This design was run with modified .lib files in place of the original ASAP7 PDK's. Gate delays, capacitances and power were changed (see the excerpt below), so these are not the results of the original ASAP7. The PDK's .lef, .gds and wire RC files are unchanged.

**config.mk**
```make
export PLATFORM = asap7
export DESIGN_NAME = hsaf_mac_update
export DESIGN_NICKNAME = d
export VERILOG_FILES = /design/src/rtl/hsaf_pkg.sv /design/src/rtl/hsaf_sat_step.sv /design/src/rtl/hsaf_mac_update.sv
export SDC_FILE = /design/constraint.sdc
export NUM_CORES = 1
export LEC_CHECK = 0
export ABC_AREA = 1
export BUFFER_PORTS_ARGS = -buffer_cell BUFx4_ASAP7_75t_R
export CAP_MARGIN = 10
export CORE_MARGIN = 0.75
export CORE_UTILIZATION = 55
export CORNER = TC
export CTS_CLUSTER_DIAMETER = 8
export DETAILED_ROUTE_END_ITERATION = 10
export GPL_TIMING_DRIVEN = 0
export PLACE_DENSITY_LB_ADDON = 0.25
export SYNTH_ARGS = -nofsm -noshare
export SYNTH_HDL_FRONTEND = slang
export SYNTH_SLANG_ARGS = --single-unit
export TC_NLDM_LIB_FILES = /design/modified/asap7sc7p5t_AO_RVT_TT_nldm_211120.lib /design/modified/asap7sc7p5t_INVBUF_RVT_TT_nldm_220122.lib /design/modified/asap7sc7p5t_OA_RVT_TT_nldm_211120.lib /design/modified/asap7sc7p5t_SIMPLE_RVT_TT_nldm_211120.lib /design/modified/asap7sc7p5t_SEQ_RVT_TT_nldm_220123.lib
```
**constraint.sdc**
```tcl
# times in ps, capacitances in fF
create_clock -name clk -period 1250 [get_ports clk]
set_clock_uncertainty 5 [all_clocks]
set_input_delay 125 -clock clk [delete_from_list [all_inputs] [get_ports clk]]
set_output_delay 125 -clock clk [all_outputs]
set_load 2 [all_outputs]
```
**src/rtl/hsaf_pkg.sv**
```systemverilog
// Shared definitions for the sign-sign LMS tap-weight engine: FSM states and
// width helpers used to size the accumulator and tap index.
package hsaf_pkg;

    typedef enum logic [1:0] {
        IDLE     = 2'd0,
        MAC      = 2'd1,
        WAIT_ERR = 2'd2,
        UPDATE   = 2'd3
    } state_t;

    function automatic int clog2(input int v);
        int r;
        r = 0;
        while ((1 << r) < v) r = r + 1;
        return r;
    endfunction

    // Wide enough that N full-precision products can never overflow.
    function automatic int acc_width(input int bitsize, input int wsize, input int n);
        return bitsize + wsize + clog2(n);
    endfunction

endpackage

```
**src/rtl/hsaf_sat_step.sv**
```systemverilog
// One sign-sign LMS step for a single weight: move by +/-STEP toward the
// product of the sample and error signs, clamped to the signed weight range.
module hsaf_sat_step #(
    parameter int WSIZE = 8,
    parameter int STEP  = 1
) (
    input  logic signed [WSIZE-1:0] w_i,
    input  logic                    x_zero_i,
    input  logic                    x_neg_i,
    input  logic                    e_neg_i,
    output logic signed [WSIZE-1:0] w_o
);

    localparam logic signed [WSIZE:0] STEP_W = (WSIZE+1)'(STEP);
    localparam logic signed [WSIZE:0] W_MAX  = (WSIZE+1)'((1 << (WSIZE-1)) - 1);
    localparam logic signed [WSIZE:0] W_MIN  = (WSIZE+1)'(-(1 << (WSIZE-1)));

    logic signed [WSIZE:0] w_ext;
    logic signed [WSIZE:0] sum;

    // One guard bit is enough because STEP stays below half the weight range.
    always_comb begin
        w_ext = {w_i[WSIZE-1], w_i};
        sum   = w_ext;
        if (!x_zero_i) begin
            if (x_neg_i == e_neg_i) sum = w_ext + STEP_W;
            else                    sum = w_ext - STEP_W;
        end
        if (sum > W_MAX)      w_o = W_MAX[WSIZE-1:0];
        else if (sum < W_MIN) w_o = W_MIN[WSIZE-1:0];
        else                  w_o = sum[WSIZE-1:0];
    end

endmodule

```
**src/rtl/hsaf_mac_update.sv**
```systemverilog
// Serial dot product of a latched sample window against an internal weight
// bank, followed by a sign-sign LMS update driven by the returned error.
module hsaf_mac_update
    import hsaf_pkg::*;
#(
    parameter int BITSIZE = 8,
    parameter int N       = 16,
    parameter int WSIZE   = 8,
    parameter int STEP    = 1,
    localparam int ACC_W  = acc_width(BITSIZE, WSIZE, N)
) (
    input  logic                      clk,
    input  logic                      reset,
    input  logic [N*BITSIZE-1:0]      win_packed,
    input  logic                      in_valid,
    output logic                      in_ready,
    output logic signed [ACC_W-1:0]   y,
    output logic                      y_valid,
    input  logic [BITSIZE-1:0]        err,
    input  logic                      err_valid,
    output logic [N*WSIZE-1:0]        w_packed,
    output state_t                    state_o
);

    localparam int IDX_W              = (clog2(N) > 0) ? clog2(N) : 1;
    localparam logic [IDX_W-1:0] LAST = IDX_W'(N - 1);
    localparam int PROD_W             = BITSIZE + WSIZE;

    state_t state_q, state_d;

    logic [N*BITSIZE-1:0]     win_q, win_d;
    logic signed [ACC_W-1:0]  acc_q, acc_d;
    logic signed [ACC_W-1:0]  y_q, y_d;
    logic                     y_valid_q, y_valid_d;
    logic [IDX_W-1:0]         idx_q, idx_d;
    logic                     e_neg_q, e_neg_d;
    logic signed [WSIZE-1:0]  w_q [N];
    logic signed [WSIZE-1:0]  w_d [N];

    logic signed [BITSIZE-1:0] x_cur;
    logic signed [WSIZE-1:0]   w_cur;
    logic signed [WSIZE-1:0]   w_upd;
    logic signed [PROD_W-1:0]  prod;
    logic signed [ACC_W-1:0]   acc_sum;
    logic                      last_tap;
    logic                      accept;
    logic                      err_take;

    assign x_cur    = win_q[BITSIZE*idx_q +: BITSIZE];
    assign w_cur    = w_q[idx_q];
    assign prod     = PROD_W'(x_cur) * PROD_W'(w_cur);
    assign acc_sum  = acc_q + ACC_W'(prod);
    assign last_tap = (idx_q == LAST);

    hsaf_sat_step #(
        .WSIZE (WSIZE),
        .STEP  (STEP)
    ) u_sat_step (
        .w_i      (w_cur),
        .x_zero_i (x_cur == '0),
        .x_neg_i  (x_cur[BITSIZE-1]),
        .e_neg_i  (e_neg_q),
        .w_o      (w_upd)
    );

    always_ff @(posedge clk) begin
        if (!reset) state_q <= IDLE;
        else        state_q <= state_d;
    end

    always_comb begin
        state_d = state_q;
        case (state_q)
            IDLE:     if (in_valid) state_d = MAC;
            MAC:      if (last_tap) state_d = WAIT_ERR;
            WAIT_ERR: if (err_valid) state_d = (err == '0) ? IDLE : UPDATE;
            UPDATE:   if (last_tap) state_d = IDLE;
            default:  state_d = IDLE;
        endcase
    end

    // Handshakes: a window transfers on an edge where in_valid && in_ready;
    // an error transfers on an edge where err_valid is high in WAIT_ERR.
    always_comb begin
        in_ready = (state_q == IDLE);
        accept   = in_ready && in_valid;
        err_take = (state_q == WAIT_ERR) && err_valid;
    end

    always_comb begin
        win_d     = win_q;
        acc_d     = acc_q;
        y_d       = y_q;
        y_valid_d = 1'b0;
        idx_d     = idx_q;
        e_neg_d   = e_neg_q;
        for (int i = 0; i < N; i++) w_d[i] = w_q[i];

        if (accept) begin
            win_d = win_packed;
            acc_d = '0;
            idx_d = '0;
        end
        if (state_q == MAC) begin
            acc_d = acc_sum;
            idx_d = last_tap ? '0 : idx_q + IDX_W'(1);
            if (last_tap) begin
                y_d       = acc_sum;
                y_valid_d = 1'b1;
            end
        end
        if (err_take) begin
            e_neg_d = err[BITSIZE-1];
            idx_d   = '0;
        end
        if (state_q == UPDATE) begin
            w_d[idx_q] = w_upd;
            idx_d      = last_tap ? '0 : idx_q + IDX_W'(1);
        end
    end

    always_ff @(posedge clk) begin
        if (!reset) begin
            win_q     <= '0;
            acc_q     <= '0;
            y_q       <= '0;
            y_valid_q <= 1'b0;
            idx_q     <= '0;
            e_neg_q   <= 1'b0;
            for (int i = 0; i < N; i++) w_q[i] <= '0;
        end else begin
            win_q     <= win_d;
            acc_q     <= acc_d;
            y_q       <= y_d;
            y_valid_q <= y_valid_d;
            idx_q     <= idx_d;
            e_neg_q   <= e_neg_d;
            for (int i = 0; i < N; i++) w_q[i] <= w_d[i];
        end
    end

    for (genvar g = 0; g < N; g++) begin : g_wpack
        assign w_packed[WSIZE*g +: WSIZE] = w_q[g];
    end

    assign y       = y_q;
    assign y_valid = y_valid_q;
    assign state_o = state_q;

endmodule
```
**asap7_excerpts/config.mk**
```make
# Some lines of asap7/config.mk
# A value set with ?= is a default, which the design's own settings replace.
export DONT_USE_CELLS          = *x1p*_ASAP7* *xp*_ASAP7*
export DONT_USE_CELLS          += SDF* ICG*
export IO_PLACER_H             ?= M4
export IO_PLACER_V             ?= M5
export MIN_ROUTING_LAYER       ?= M2
export MIN_CLK_ROUTING_LAYER   ?= M4
export MAX_ROUTING_LAYER       ?= M7
```
**asap7_excerpts/tech.lef**
```lef
# Some lines of asap7/lef/asap7_tech_1x_201209.lef
LAYER M1
  TYPE ROUTING ;
  DIRECTION VERTICAL ;
  PITCH 0.036 ;
  WIDTH 0.018 ;
END M1
LAYER M2
  TYPE ROUTING ;
  DIRECTION HORIZONTAL ;
  WIDTH 0.018 ;
  PITCH 0.045 0.036 ;
END M2
LAYER M3
  TYPE ROUTING ;
  DIRECTION VERTICAL ;
  PITCH 0.036 ;
  WIDTH 0.018 ;
END M3
LAYER M4
  TYPE ROUTING ;
  DIRECTION HORIZONTAL ;
  PITCH 0.048 ;
  WIDTH 0.024 ;
END M4
LAYER M5
  TYPE ROUTING ;
  DIRECTION VERTICAL ;
  PITCH 0.048 ;
  WIDTH 0.024 ;
END M5
LAYER M6
  TYPE ROUTING ;
  DIRECTION HORIZONTAL ;
  PITCH 0.064 ;
  WIDTH 0.032 ;
END M6
LAYER M7
  TYPE ROUTING ;
  DIRECTION VERTICAL ;
  PITCH 0.064 ;
  WIDTH 0.032 ;
  TYPE ROUTING ;
  DIRECTION VERTICAL ;
END M7
# Some lines of asap7/lef/asap7sc7p5t_28_R_1x_220121a.lef
SITE asap7sc7p5t
  CLASS CORE ;
  SIZE 0.054 BY 0.270 ;
END asap7sc7p5t
```
**asap7_excerpts/setRC.tcl**
```tcl
# Some lines of asap7/setRC.tcl
# kohm/um and fF/um, for estimates until the routed wires are extracted.
set_layer_rc -layer M2 -resistance 4.62311E-02 -capacitance 1.84542E-01
set_layer_rc -layer M3 -resistance 3.63251E-02 -capacitance 1.53955E-01
set_layer_rc -layer M4 -resistance 2.03083E-02 -capacitance 1.89434E-01
set_layer_rc -layer M5 -resistance 1.93005E-02 -capacitance 1.71593E-01
set_layer_rc -layer M6 -resistance 1.18619E-02 -capacitance 1.76146E-01
set_layer_rc -layer M7 -resistance 1.25311E-02 -capacitance 1.47030E-01
set_wire_rc -signal -resistance 3.23151E-02 -capacitance 1.73323E-01
set_wire_rc -clock -resistance 5.13971E-02 -capacitance 1.44549E-01
```
**asap7_excerpts/modified/cells.lib**
```liberty
/* modified .lib (not the original values) */
/* An excerpt, not the whole library; the values are the modified ones that the flow read. Cells:
   for some kinds of gate, the type with the most total area after synthesis (run 1). Some cells of
   the worst setup path after synthesis (run 1) are included. Some of that path's arcs have their
   delay table, with only the index points near the path's slews and loads. Where several tables fit
   an arc's edges, the slowest sets its delay; tables that set no delay on this path are left out.
   Further tables are examples, with their first few index points only. All files have the units and
   conditions of the first. Everything else is left out. */
/* /design/modified/asap7sc7p5t_AO_RVT_TT_nldm_211120.lib (modified) */
library (asap7sc7p5t_AO_RVT_TT_nldm_211120) {
  delay_model : table_lookup;
  capacitive_load_unit (1,ff);
  leakage_power_unit : "1pW";
  time_unit : "1ps";
  voltage_unit : "1V";
  nom_voltage : 0.7;
  lu_table_template (delay_template_7x7_x1) {
    variable_1 : input_net_transition;
    variable_2 : total_output_net_capacitance;
  }
  cell (AOI21x1_ASAP7_75t_R) {
    area : 0.11664;
    leakage_power () {
      value : 96.4888;
    }
    pin (Y) {
      direction : output;
      function : "(!A1 * !B) + (!A2 * !B)";
      max_capacitance : 23.04;
      timing () {
        related_pin : "A2";
        timing_sense : negative_unate;
        timing_type : combinational;
        cell_rise (delay_template_7x7_x1) {
          index_1 ("5, 10, 20");
          index_2 ("0.36, 0.72, 1.44");
          values ( \
            "6.96485, 8.10019, 10.3352", \
            "8.06195, 9.18351, 11.4461", \
            "9.85059, 11.1519, 13.5641" \
          );
        }
      }
    }
    pin (A1) {
      direction : input;
      capacitance : 1.11252;
    }
    pin (A2) {
      direction : input;
      capacitance : 0.963289;
    }
    pin (B) {
      direction : input;
      capacitance : 1.13437;
    }
  }
}
/* /design/modified/asap7sc7p5t_INVBUF_RVT_TT_nldm_220122.lib (modified) */
library (asap7sc7p5t_INVBUF_RVT_TT_nldm_211120) {
  lu_table_template (delay_template_7x7_x1) {
    variable_1 : input_net_transition;
    variable_2 : total_output_net_capacitance;
  }
  power_lut_template (power_template_7x7_x1) {
    variable_1 : input_transition_time;
    variable_2 : total_output_net_capacitance;
  }
  cell (BUFx2_ASAP7_75t_R) {
    area : 0.0729;
    leakage_power () {
      value : 50.4776;
    }
    pin (Y) {
      direction : output;
      function : "A";
      max_capacitance : 92.16;
    }
    pin (A) {
      direction : input;
      capacitance : 0.411395;
    }
  }
  cell (BUFx4f_ASAP7_75t_R) {
    area : 0.11664;
    pin (Y) {
      direction : output;
      function : "A";
      max_capacitance : 184.32;
      timing () {
        related_pin : "A";
        timing_sense : positive_unate;
        timing_type : combinational;
        cell_fall (delay_template_7x7_x1) {
          index_1 ("5, 10");
          index_2 ("2.88, 5.76");
          values ( \
            "12.4664, 14.6171", \
            "13.7514, 15.8324" \
          );
        }
      }
    }
    pin (A) {
      direction : input;
      capacitance : 0.773226;
    }
  }
  cell (INVx1_ASAP7_75t_R) {
    area : 0.04374;
    leakage_power () {
      value : 38.8807;
    }
    pin (Y) {
      direction : output;
      function : "!A";
      max_capacitance : 46.08;
      timing () {
        related_pin : "A";
        timing_sense : negative_unate;
        timing_type : combinational;
        cell_fall (delay_template_7x7_x1) {
          index_1 ("5, 10, 20");
          index_2 ("0.72, 1.44");
          values ( \
            "5.58482, 7.80848", \
            "7.17311, 9.44843", \
            "9.39867, 12.4381" \
          );
        }
      }
      internal_power () {
        related_pin : "A";
        rise_power (power_template_7x7_x1) {
          index_1 ("5, 10, 20");
          index_2 ("0.72, 1.44, 2.88");
          values ( \
            "0.130086, 0.13349, 0.135789", \
            "0.124374, 0.127585, 0.128568", \
            "0.122371, 0.1244, 0.128435" \
          );
        }
      }
    }
    pin (A) {
      direction : input;
      capacitance : 0.564134;
    }
  }
}
/* /design/modified/asap7sc7p5t_OA_RVT_TT_nldm_211120.lib (modified) */
library (asap7sc7p5t_OA_RVT_TT_nldm_211120) {
  lu_table_template (delay_template_7x7_x1) {
    variable_1 : input_net_transition;
    variable_2 : total_output_net_capacitance;
  }
  power_lut_template (power_template_7x7_x1) {
    variable_1 : input_transition_time;
    variable_2 : total_output_net_capacitance;
  }
  cell (OA21x2_ASAP7_75t_R) {
    area : 0.10206;
    leakage_power () {
      value : 83.5763;
    }
    pin (Y) {
      direction : output;
      function : "(A1 * B) + (A2 * B)";
      max_capacitance : 92.16;
      timing () {
        related_pin : "B";
        timing_sense : positive_unate;
        timing_type : combinational;
        when : "(A1 * !A2)";
        cell_fall (delay_template_7x7_x1) {
          index_1 ("5, 10");
          index_2 ("1.44, 2.88, 5.76");
          values ( \
            "13.5271, 15.9173, 20.0403", \
            "14.9681, 17.356, 21.4782" \
          );
        }
      }
      internal_power () {
        related_pin : "B";
        when : "(!A1 * A2)";
        rise_power (power_template_7x7_x1) {
          index_1 ("5, 10");
          index_2 ("1.44, 2.88");
          values ( \
            "0.178497, 0.187123", \
            "0.174692, 0.183058" \
          );
        }
      }
    }
    pin (A1) {
      direction : input;
      capacitance : 0.404919;
    }
    pin (A2) {
      direction : input;
      capacitance : 0.42697;
    }
    pin (B) {
      direction : input;
      capacitance : 0.418037;
    }
  }
}
/* /design/modified/asap7sc7p5t_SIMPLE_RVT_TT_nldm_211120.lib (modified) */
library (asap7sc7p5t_SIMPLE_RVT_TT_nldm_211120) {
  lu_table_template (delay_template_7x7_x1) {
    variable_1 : input_net_transition;
    variable_2 : total_output_net_capacitance;
  }
  cell (AND2x2_ASAP7_75t_R) {
    area : 0.08748;
    leakage_power () {
      value : 73.3951;
    }
    pin (Y) {
      direction : output;
      function : "(A * B)";
      max_capacitance : 92.16;
      timing () {
        related_pin : "A";
        timing_sense : positive_unate;
        timing_type : combinational;
        cell_rise (delay_template_7x7_x1) {
          index_1 ("5, 10, 20");
          index_2 ("1.44, 2.88");
          values ( \
            "10.7919, 12.7819", \
            "11.4646, 13.4486", \
            "12.7467, 14.7273" \
          );
        }
      }
    }
    pin (A) {
      direction : input;
      capacitance : 0.536492;
    }
    pin (B) {
      direction : input;
      capacitance : 0.584217;
    }
  }
  cell (FAx1_ASAP7_75t_R) {
    area : 0.20412;
    leakage_power () {
      value : 165.507;
    }
    pin (CON) {
      direction : output;
      function : "(!A * !B) + (!A * !CI) + (!B * !CI)";
      max_capacitance : 46.08;
      timing () {
        related_pin : "A";
        timing_sense : negative_unate;
        timing_type : combinational;
        when : "(B * !CI)";
        cell_rise (delay_template_7x7_x1) {
          index_1 ("5, 10, 20");
          index_2 ("5.76, 11.52, 23.04");
          values ( \
            "51.3547, 90.5566, 168.911", \
            "52.8334, 92.0486, 170.398", \
            "55.4046, 94.5794, 172.947" \
          );
        }
      }
    }
    pin (SN) {
      direction : output;
      function : "(A * B * !CI) + (A * !B * CI) + (!A * B * CI) + (!A * !B * !CI)";
      max_capacitance : 46.08;
    }
    pin (A) {
      direction : input;
      capacitance : 1.51638;
    }
    pin (B) {
      direction : input;
      capacitance : 1.65727;
    }
    pin (CI) {
      direction : input;
      capacitance : 1.2404;
    }
  }
  cell (NAND2x1_ASAP7_75t_R) {
    area : 0.08748;
    leakage_power () {
      value : 38.3189;
    }
    pin (Y) {
      direction : output;
      function : "(!A) + (!B)";
      max_capacitance : 46.08;
      timing () {
        related_pin : "B";
        timing_sense : negative_unate;
        timing_type : combinational;
        cell_rise (delay_template_7x7_x1) {
          index_1 ("5, 10, 20");
          index_2 ("0.72, 1.44");
          values ( \
            "8.92414, 12.1716", \
            "10.7717, 13.9587", \
            "14.1069, 17.7867" \
          );
        }
      }
    }
    pin (A) {
      direction : input;
      capacitance : 0.782245;
    }
    pin (B) {
      direction : input;
      capacitance : 0.782361;
    }
  }
  cell (NOR2x1_ASAP7_75t_R) {
    area : 0.08748;
    leakage_power () {
      value : 66.4709;
    }
    pin (Y) {
      direction : output;
      function : "(!A * !B)";
      max_capacitance : 46.08;
    }
    pin (A) {
      direction : input;
      capacitance : 0.991346;
    }
    pin (B) {
      direction : input;
      capacitance : 1.00701;
    }
  }
  cell (NOR2x2_ASAP7_75t_R) {
    area : 0.1458;
    pin (Y) {
      direction : output;
      function : "(!A * !B)";
      max_capacitance : 92.16;
      timing () {
        related_pin : "B";
        timing_sense : negative_unate;
        timing_type : combinational;
        cell_rise (delay_template_7x7_x1) {
          index_1 ("10, 20, 40");
          index_2 ("5.76, 11.52");
          values ( \
            "10.4438, 16.7612", \
            "12.2011, 18.5681", \
            "15.6514, 22.197" \
          );
        }
      }
    }
    pin (A) {
      direction : input;
      capacitance : 1.91148;
    }
    pin (B) {
      direction : input;
      capacitance : 2.03032;
    }
  }
  cell (OR3x1_ASAP7_75t_R) {
    area : 0.08748;
    leakage_power () {
      value : 78.0413;
    }
    pin (Y) {
      direction : output;
      function : "(A) + (B) + (C)";
      max_capacitance : 46.08;
      timing () {
        related_pin : "A";
        timing_sense : positive_unate;
        timing_type : combinational;
        cell_rise (delay_template_7x7_x1) {
          index_1 ("5, 10");
          index_2 ("0.72, 1.44");
          values ( \
            "9.31329, 11.4555", \
            "10.4863, 12.6244" \
          );
        }
      }
    }
    pin (A) {
      direction : input;
      capacitance : 0.65066;
    }
    pin (B) {
      direction : input;
      capacitance : 0.608368;
    }
    pin (C) {
      direction : input;
      capacitance : 0.608683;
    }
  }
  cell (XOR2x2_ASAP7_75t_R) {
    area : 0.16038;
    leakage_power () {
      value : 160.328;
    }
    pin (Y) {
      direction : output;
      function : "(A * !B) + (!A * B)";
      max_capacitance : 92.16;
      timing () {
        related_pin : "A";
        timing_sense : positive_unate;
        timing_type : combinational;
        when : "!B";
        cell_rise (delay_template_7x7_x1) {
          index_1 ("5, 10");
          index_2 ("1.44, 2.88");
          values ( \
            "19.0378, 22.2665", \
            "20.0348, 23.2613" \
          );
        }
      }
    }
    pin (A) {
      direction : input;
      capacitance : 0.810337;
    }
    pin (B) {
      direction : input;
      capacitance : 0.855387;
    }
  }
}
/* /design/modified/asap7sc7p5t_SEQ_RVT_TT_nldm_220123.lib (modified) */
library (asap7sc7p5t_SEQ_RVT_TT_nldm_220123) {
  lu_table_template (delay_template_7x7) {
    variable_1 : input_net_transition;
    variable_2 : total_output_net_capacitance;
  }
  power_lut_template (passive_power_template_7x1) {
    variable_1 : input_transition_time;
  }
  cell (DFFHQNx1_ASAP7_75t_R) {
    area : 0.2916;
    leakage_power () {
      value : 140.14;
    }
    pin (QN) {
      direction : output;
      function : "IQN";
      max_capacitance : 46.08;
      timing () {
        related_pin : "CLK";
        timing_sense : non_unate;
        timing_type : rising_edge;
        cell_rise (delay_template_7x7) {
          index_1 ("5, 10");
          index_2 ("0.72, 1.44, 2.88");
          values ( \
            "46.4167, 51.2409, 59.098", \
            "48.1252, 52.9548, 60.8135" \
          );
        }
      }
    }
    pin (CLK) {
      direction : input;
      capacitance : 0.469989;
      internal_power () {
        when : "(!D * !QN)";
        fall_power (passive_power_template_7x1) {
          index_1 ("5, 10, 20");
          values ( \
            "0.665651, 0.66167, 0.654827" \
          );
        }
      }
    }
    pin (D) {
      direction : input;
      capacitance : 0.553234;
    }
    ff (IQN,IQNN) {
      clocked_on : "CLK";
      next_state : "!D";
    }
  }
}
```
# results with the modified .lib
* Use of the excerpt's cells after synthesis (run 1)
** Cells by type
- DFFHQNx1 :: count 308, area 89.813 um^2
- OA21x2 :: count 274, area 27.964 um^2
- INVx1 :: count 434, area 18.983 um^2
- BUFx2 :: count 260, area 18.954 um^2
- AOI21x1 :: count 162, area 18.896 um^2
- NOR2x1 :: count 200, area 17.496 um^2
- FAx1 :: count 82, area 16.738 um^2
- AND2x2 :: count 91, area 7.961 um^2
- XOR2x2 :: count 38, area 6.094 um^2
- NAND2x1 :: count 36, area 3.149 um^2
- NOR2x2 :: count 14, area 2.041 um^2
- OR3x1 :: count 8, area 0.700 um^2
- BUFx4f :: count 5, area 0.583 um^2
- types not in the excerpt (30) :: count 538, area 58.218 um^2
- total :: count 2450, area 287.590 um^2

* Cell delays on the worst setup path before layout (run 1)
Ideal clock, no wire load.
** Start of the path
- Kind :: register to register
- Launch clock arrival :: 0.0 ps
** Arcs
- DFFHQNx1 :: arc CLK -> QN, edges rise -> rise, input slew 0.0 ps, fanout 1, load capacitance 0.93 fF, cell delay 46.1 ps, arrival at the output 46.1 ps
- BUFx6f :: arc A -> Y, edges rise -> rise, input slew 19.7 ps, fanout 10, load capacitance 7.04 fF, cell delay 16.3 ps, arrival at the output 62.4 ps
- INVx2 :: arc A -> Y, edges rise -> fall, input slew 10.5 ps, fanout 2, load capacitance 1.41 fF, cell delay 6.9 ps, arrival at the output 69.2 ps
- BUFx6f :: arc A -> Y, edges fall -> fall, input slew 6.9 ps, fanout 10, load capacitance 7.48 fF, cell delay 14.1 ps, arrival at the output 83.4 ps
- BUFx4f :: arc A -> Y, edges fall -> fall, input slew 9.4 ps, fanout 10, load capacitance 5.03 fF, cell delay 15.1 ps, arrival at the output 98.5 ps
- OA21x2 :: arc A1 -> Y, edges fall -> fall, input slew 9.3 ps, fanout 1, load capacitance 0.41 fF, cell delay 18.0 ps, arrival at the output 116.5 ps
- OA21x2 :: arc B -> Y, edges fall -> fall, input slew 6.3 ps, fanout 1, load capacitance 0.70 fF, cell delay 12.7 ps, arrival at the output 129.2 ps
- OAI21x1 :: arc A2 -> Y, edges fall -> rise, input slew 7.1 ps, fanout 1, load capacitance 1.10 fF, cell delay 9.9 ps, arrival at the output 139.1 ps
- AOI21x1 :: arc A1 -> Y, edges rise -> fall, input slew 13.9 ps, fanout 1, load capacitance 2.02 fF, cell delay 11.6 ps, arrival at the output 150.7 ps
- NOR2x2 :: arc B -> Y, edges fall -> rise, input slew 20.0 ps, fanout 8, load capacitance 7.51 fF, cell delay 14.1 ps, arrival at the output 164.8 ps
- NOR2x1 :: arc B -> Y, edges rise -> fall, input slew 21.3 ps, fanout 4, load capacitance 4.32 fF, cell delay 14.0 ps, arrival at the output 178.8 ps
- FAx1 :: arc A -> CON, edges fall -> rise, input slew 19.4 ps, fanout 7, load capacitance 9.13 fF, cell delay 78.2 ps, arrival at the output 257.0 ps
- (+10 left out)
- NAND2x1 :: arc B -> Y, edges fall -> rise, input slew 5.8 ps, fanout 1, load capacitance 0.43 fF, cell delay 7.9 ps, arrival at the output 583.5 ps
- OA21x2 :: arc A2 -> Y, edges rise -> rise, input slew 12.5 ps, fanout 2, load capacitance 1.97 fF, cell delay 19.3 ps, arrival at the output 602.8 ps
- NOR2x1 :: arc B -> Y, edges rise -> fall, input slew 11.6 ps, fanout 2, load capacitance 1.61 fF, cell delay 7.1 ps, arrival at the output 609.8 ps
- AOI21x1 :: arc A2 -> Y, edges fall -> rise, input slew 10.2 ps, fanout 2, load capacitance 1.43 fF, cell delay 11.5 ps, arrival at the output 621.3 ps
- OAI21x1 :: arc A2 -> Y, edges rise -> fall, input slew 15.6 ps, fanout 3, load capacitance 2.43 fF, cell delay 12.4 ps, arrival at the output 633.7 ps
- OAI21x1 :: arc B -> Y, edges fall -> rise, input slew 16.8 ps, fanout 2, load capacitance 1.66 fF, cell delay 9.5 ps, arrival at the output 643.1 ps
- INVx1 :: arc A -> Y, edges rise -> fall, input slew 19.1 ps, fanout 1, load capacitance 0.80 fF, cell delay 9.5 ps, arrival at the output 652.7 ps
- OAI21x1 :: arc A1 -> Y, edges fall -> rise, input slew 9.9 ps, fanout 2, load capacitance 1.70 fF, cell delay 12.6 ps, arrival at the output 665.2 ps
- OAI21x1 :: arc A2 -> Y, edges rise -> fall, input slew 18.0 ps, fanout 1, load capacitance 1.00 fF, cell delay 9.3 ps, arrival at the output 674.6 ps
- NOR2x1 :: arc B -> Y, edges fall -> rise, input slew 12.7 ps, fanout 1, load capacitance 1.01 fF, cell delay 6.5 ps, arrival at the output 681.1 ps
- NOR2x1 :: arc B -> Y, edges rise -> fall, input slew 8.2 ps, fanout 1, load capacitance 1.00 fF, cell delay 5.3 ps, arrival at the output 686.4 ps
- NOR2x1 :: arc B -> Y, edges fall -> rise, input slew 7.0 ps, fanout 1, load capacitance 0.55 fF, cell delay 4.6 ps, arrival at the output 690.9 ps
** End of the path
- Data arrival time :: 690.9 ps
- Data required time :: 1231.1 ps
- Slack :: 540.1 ps

# results with the modified .lib
==> results of run 1 <==
state kept, by name (all words and copies together), names as in the netlist, named ones only:
signal   flops
acc_q       20
e_neg_q      1
idx_q        4
state_o      2
w_q        128
win_q      128
y           20
y_valid      1
cells in the mapped netlist (all sizes together):
library cell	n
AOI21	162
OA21	274
AOI22	12
DFFHQN	308
OR4	1
FA	82
BUF	297
OR2	3
OAI21	61
XOR2	40
AND3	59
OR3	8
MAJ	2
XNOR2	5
NOR2	214
NOR3	27
AND4	3
OAI22	2
NAND2	38
AO21	213
INV	445
AOI211	12
AO32	14
AND5	1
AO22	29
OA211	27
OR5	1
AO221	15
AND2	95
path summary, 6_finish.rpt:
| path | from | to | cells after the start |
|---|---|---|---|
| worst min register to register | y[19] | y[19] | 3 |
| worst max register to register | flip-flop | acc_q[19] | 30 |
| worst max-delay path | flip-flop | acc_q[19] | 30 |
| worst min-delay path | y[19] | y[19] | 3 |
critical path, delay by kind of cell, from the launching register on:
kind	cells	cell delay, ps
adders and majority gates	4	346
AOI/OAI and AO/OA	9	132
buffers and inverters	7	107
and+or+nand+nor	9	92
DFF	1	50
xor gates and xnor gates	1	41
per-stage QoR:
step / setup slack (ps) / util
2_1_floorplan: 540 / -
4_1_cts: 458 / 0.648
5_1_grt: 421 / 0.648
3_3_place_gp: 465 / 0.622
6_report: 450 / 0.648
3_5_place_dp: 461 / 0.622
per-layer routing:
metal / GRT usage / vias to the layer above / share of wire
M2: 0.336 / 11959 / 0.34
M6: 0 / 2 / 0.00067
M7: 0 / - / 0.00027
M5: 0.0250 / 10 / 0.030
M1: - / 8165 / -
M4: 0.0363 / 247 / 0.12
M3: 0.332 / 1650 / 0.51
area by class of cell:
| cell class | instances | area, µm² | share of cell area |
|---|---|---|---|
| flip-flops and latches | 308 | 89.8 | 0.268 |
| clock inverters | 16 | 3.56 | 0.0106 |
| clock buffers | 32 | 9.71 | 0.0289 |
| well taps | 168 | 4.90 | 0.0146 |
| repair buffers | 291 | 29.7 | 0.0885 |
| inverters | 445 | 19.8 | 0.0589 |
| multi-input cells | 1400 | 155 | 0.461 |
| plain buffers | 297 | 23.4 | 0.0699 |
cells by family after synthesis:
group / after synthesis / share of synthesized area
AO/OA/AOI/OAI: 821 / 0.304
flip-flops: 308 / 0.312
AND/OR/NAND/NOR: 450 / 0.149
adder cells (fa/ha/maj): 84 / 0.0591
buffers and inverters: 742 / 0.150
XOR/XNOR: 45 / 0.0253
power by group through the flow:
| stage | clock, mW | sequential (mW) | combinational (mW) |
|---|---|---|---|
| finish | 0.339 | 0.394 | 0.558 |
| global route | 0.348 | 0.394 | 0.578 |
| CTS | 0.340 | 0.394 | 0.555 |
| detailed placement | 0 | 0.402 | 0.553 |
| global placement | 0 | 0.401 | 0.548 |
| floorplan | 0 | 0.400 | 0.471 |
==> flow_metrics.tcl, run 1 <==
set metrics [dict create \
    track_usage 0.151 \
    leakage_nw 191 \
    layout_common_cells "INVx1, DFFHQNx1, BUFx4" \
    max_cap_violations 0 \
    grt.overflow.total 0 \
    swShare 0.340 \
    clk_pin_slew_ps 11 \
    slew_headroom 0.419 \
    clk-insertion-delay-late_ps 66 \
    critPathMaxStageDelay_ps 164 \
    dp_hpwl_mm 5.99 \
    p_sw_mw 0.438 \
    cts_hold_buf 0 \
    p_total_mw 1.29 \
    cts_tree "built" \
    outcome "complete, no violations" \
    rsz0062_at_grt "no" \
    cts_buffer_depth 3 \
    portBuffers 291 \
    drv_slew 0 \
    wl_m3_mm 3.83 \
    period_minus_slack_ps 800 \
    htreeDepth 1 \
    synthTopCellsByArea "DFFHQNx1, OA21x2, INVx1, BUFx2, AOI21x1" \
    syn-num-nets 2672 \
    drc 0 \
    gp_congestion 0.622 \
    dpl_cell_area_um2 322 \
    grt_pass1_wl_mm 11.2 \
    critPathMaxFanout 10 \
    cts-buffers-inserted 26 \
    r2r_slack_ps 450 \
    synth_top_cell_area_share 0.312 \
    final_nets 2991 \
    die_w_um 24.4 \
    vias_per_cell 7.45 \
    drt_wl_total_mm 7.49 \
    vdd_ir_drop_max_v 0.00194 \
    cts_resized 0 \
    start_util 0.555 \
    die_area_um2 594 \
    syn_area_um2 288 \
    tns_ps 0 \
    core_um2 518 \
    tightest_slew_ps 186 \
    power.share.clock 0.263 \
    firstDrtPassIters 4 \
    fillers 2765 \
    startpoint_type "flip-flop" \
    pwr-share-comb 0.432 \
    power_density_mw_per_mm2 3850 \
    yosysTopAreaCell "DFFHQNx1" \
    syn_to_final_growth_pct 16.6 \
    timing.hold.ws_ps 51.3 \
    grt_max_degree 21 \
    num_rows 84 \
    syn_area_per_cell_um2 0.117 \
    finalHoldViolCount 0 \
    yosysSeqAreaShare 0.312 \
    min_period_over_period 0.640 \
    cp.required_ps 1292 \
    cts_setup_buffers 0 \
    clock_sink_count 308 \
    cts_root_buf "BUFx8" \
    final_cells 2957 \
    final_common_cell "INVx1" \
    cp_slowest_cell "FAx1" \
    synthDistinctLibCells 43 \
    drt-m2-wl_mm 2.55 \
    worstPathArrival_ps 841 \
    drive_gt1_frac 0.397 \
    seq_power_share 0.305 \
    ys_seq_elements 308 \
    antenna_cells 0 \
    final_cell_area_um2 335 \
    hold_path.class "flip-flop to flip-flop" \
    drt_iter0_markers 402 \
    end_kind "flip-flop" \
    num_vias 22033 \
    grt_pass1_vias 20613 \
    ant_nets 0 \
    yosysWarnings 1 \
    clock.fmax_ghz 1.25 \
    die_y_um 24.4 \
    placedCellCount 2909 \
    wl_m4_um 877 \
    netlist_instances 2450 \
    setup_viol 0 \
    p_int_mw 0.852 \
    critPathKind "flip-flop to flip-flop" \
    route.detailed.wl_per_inst_um 2.53 \
    boundaryPins 292 \
]
Note: power is estimated with default switching activity, not from simulation.
==> inputs of run 2 (changes only) <==
--- a/config.mk
+++ b/config.mk
@@ -9,7 +9,7 @@
 export BUFFER_PORTS_ARGS = -buffer_cell BUFx4_ASAP7_75t_R
 export CAP_MARGIN = 10
 export CORE_MARGIN = 0.75
-export CORE_UTILIZATION = 55
+export CORE_UTILIZATION = 54
 export CORNER = TC
 export CTS_CLUSTER_DIAMETER = 8
 export DETAILED_ROUTE_END_ITERATION = 10
==> constraint.sdc (replaced) <==
# times in ps, capacitances in fF
create_clock -name clk -period 690 [get_ports clk]
set_clock_uncertainty 5 [all_clocks]
set_input_delay 69 -clock clk [delete_from_list [all_inputs] [get_ports clk]]
set_output_delay 69 -clock clk [all_outputs]
set_load 2 [all_outputs]
# results with the modified .lib
==> flow_metrics.tcl, run 2 (same netlist as run 1, synthesis figures left out) <==
set metrics [dict create \
    outcome "complete, no violations" \
    start_util 0.543 \
    critPathKind "flip-flop to flip-flop" \
    tns_ps 0 \
    worstHoldEndpoint "win_q[5]" \
    route.detailed.wl_per_inst_um 2.51 \
    syn_to_final_growth_pct 20.1 \
    pwr-share-comb 0.449 \
    wl_m3_mm 3.90 \
    reg2reg_depth 37 \
    cp.required_ps 731 \
    hold_path.class "primary input to flip-flop" \
    drt-m2-wl_mm 2.59 \
    cp_slowest_cell "FAx1" \
    gp_congestion 0.624 \
    hold_path_depth 3 \
    grt_pass1_wl_mm 11.3 \
    num_vias 22470 \
    die_w_um 24.6 \
    clk-insertion-delay-late_ps 68 \
    swShare 0.334 \
    num_rows 85 \
    placedCellCount 2911 \
    antenna_cells 0 \
    track_usage 0.148 \
    final_nets 3073 \
    die_y_um 24.6 \
    drive_gt1_frac 0.422 \
    grt_pass1_vias 20438 \
    tightest_slew_ps 92.6 \
    power.share.clock 0.254 \
    slew_headroom 0.711 \
    power_density_mw_per_mm2 6960 \
    rsz0062_at_grt "yes" \
    layout_common_cells "INVx1, DFFHQNx1, BUFx4" \
    dpl_cell_area_um2 323 \
    final_cell_area_um2 345 \
    min_period_over_period 0.969 \
    worstPathArrival_ps 710 \
    drt_wl_total_mm 7.64 \
    firstDrtPassIters 4 \
    cts_hold_buf 0 \
    critPathMaxStageDelay_ps 59 \
    cts_root_buf "BUFx8" \
    drv_slew 0 \
    p_sw_mw 0.803 \
    core_um2 529 \
    drt_iter0_markers 434 \
    dp_hpwl_mm 5.94 \
    end_kind "flip-flop" \
    setup_viol 0 \
    startpoint_type "flip-flop" \
    seq_power_share 0.297 \
    boundaryPins 292 \
    cts_buffer_depth 3 \
    vias_per_cell 7.39 \
    reg_top3 "w_q: 128 flops, win_q: 128 flops" \
    vdd_ir_drop_max_v 0.00348 \
    leakage_nw 199 \
    fillers 2700 \
    max_cap_violations 0 \
    cts_tree "built" \
    portBuffers 291 \
    finalHoldViolCount 0 \
    final_cells 3040 \
    ant_nets 0 \
    die_area_um2 604 \
    htreeDepth 1 \
    r2r_slack_ps 21 \
    clock_sink_count 308 \
    wl_m4_um 938 \
    clk_pin_slew_ps 13 \
    period_minus_slack_ps 669 \
    rr_endpoint "acc_q[19]" \
    drc 0 \
    final_common_cell "INVx1" \
    critPathMaxFanout 7 \
    worstHoldStart "win_packed[5]" \
    grt_max_degree 20 \
    clock.fmax_ghz 1.50 \
    p_int_mw 1.60 \
    grt.overflow.total 0 \
    cts-buffers-inserted 26 \
]
-- run 2: cell types whose count changed in the layout (fill, tap and decap cells not counted), sizes merged --
cell,change
CKINVDC,+1
INV,-4
BUF,+84
-- run 2: final cells by class --
| cell class | count | area [µm²] | share of cell area |
|---|---|---|---|
| flip-flops and latches | 308 | 89.8 | 0.260 |
| well taps | 170 | 4.96 | 0.0144 |
| multi-input cells | 1400 | 155 | 0.450 |
| repair buffers | 377 | 37.6 | 0.109 |
| clock buffers | 34 | 9.89 | 0.0286 |
| clock inverters | 13 | 3.27 | 0.00946 |
| inverters | 445 | 20.1 | 0.0584 |
| plain buffers | 293 | 24.3 | 0.0704 |
-- run 2: layer usage --
layer  part of all wire  vias up  global-route usage
M5                0.027        0              0.0270
M6                    0        0                   0
M7                    0        -                   0
M4                 0.12      246              0.0368
M1                    -     8328                   -
M2                 0.34    12196               0.332
M3                 0.51     1700               0.321
-- run 2: critical path, delay by kind of cell, from the launching register on --
kind	cells	cell delay [ps]
AO/OA/AOI/OAI	9	117
XOR/XNOR	1	39
adder cells (fa/ha/maj)	4	168
buffers and inverters	13	168
flip-flops	1	53
AND/OR/NAND/NOR	10	87
-- run 2: how the worst max path moves through the flow --
| stage | end | slack, ps | cells past startpoint |
|---|---|---|---|
| final | acc_q[19] | 21 | 37 |
| after global routing | acc_q[19] | -12 | 35 |
| after CTS | acc_q[18] | 0.5 | 32 |
| after detailed placement | acc_q[19] | -103 | 29 |
| after global placement | acc_q[19] | -97 | 29 |
| after floorplan | acc_q[19] | -8 | 31 |
-- run 2: metrics by stage --
stage	power [mW]	hold slack (ps)	utilization	worst slack, ps
after floorplan	1.58	46.9	-	-8.48
after global placement	1.72	50.8	0.610	-96.6
after detailed placement	1.73	50.5	0.610	-103
after CTS	2.35	28.3	0.641	0.464
after global routing	2.46	25.9	0.652	-12.1
final	2.40	26.7	0.652	21.1
-- run 2: timing repair --
action,CTS,global route
pin swaps,21,56
setup buffers,31,54
endpoints found under the setup margin,20,14
gates cloned,0,1
resized for setup,25,53
-- run 2: power groups by stage --
stage	registers [mW]	clock network [mW]	logic, mW
floorplan	0.725	0	0.854
global placement	0.727	0	0.992
detailed placement	0.727	0	1.00
CTS	0.714	0.610	1.03
global route	0.714	0.627	1.12
finish	0.713	0.610	1.08
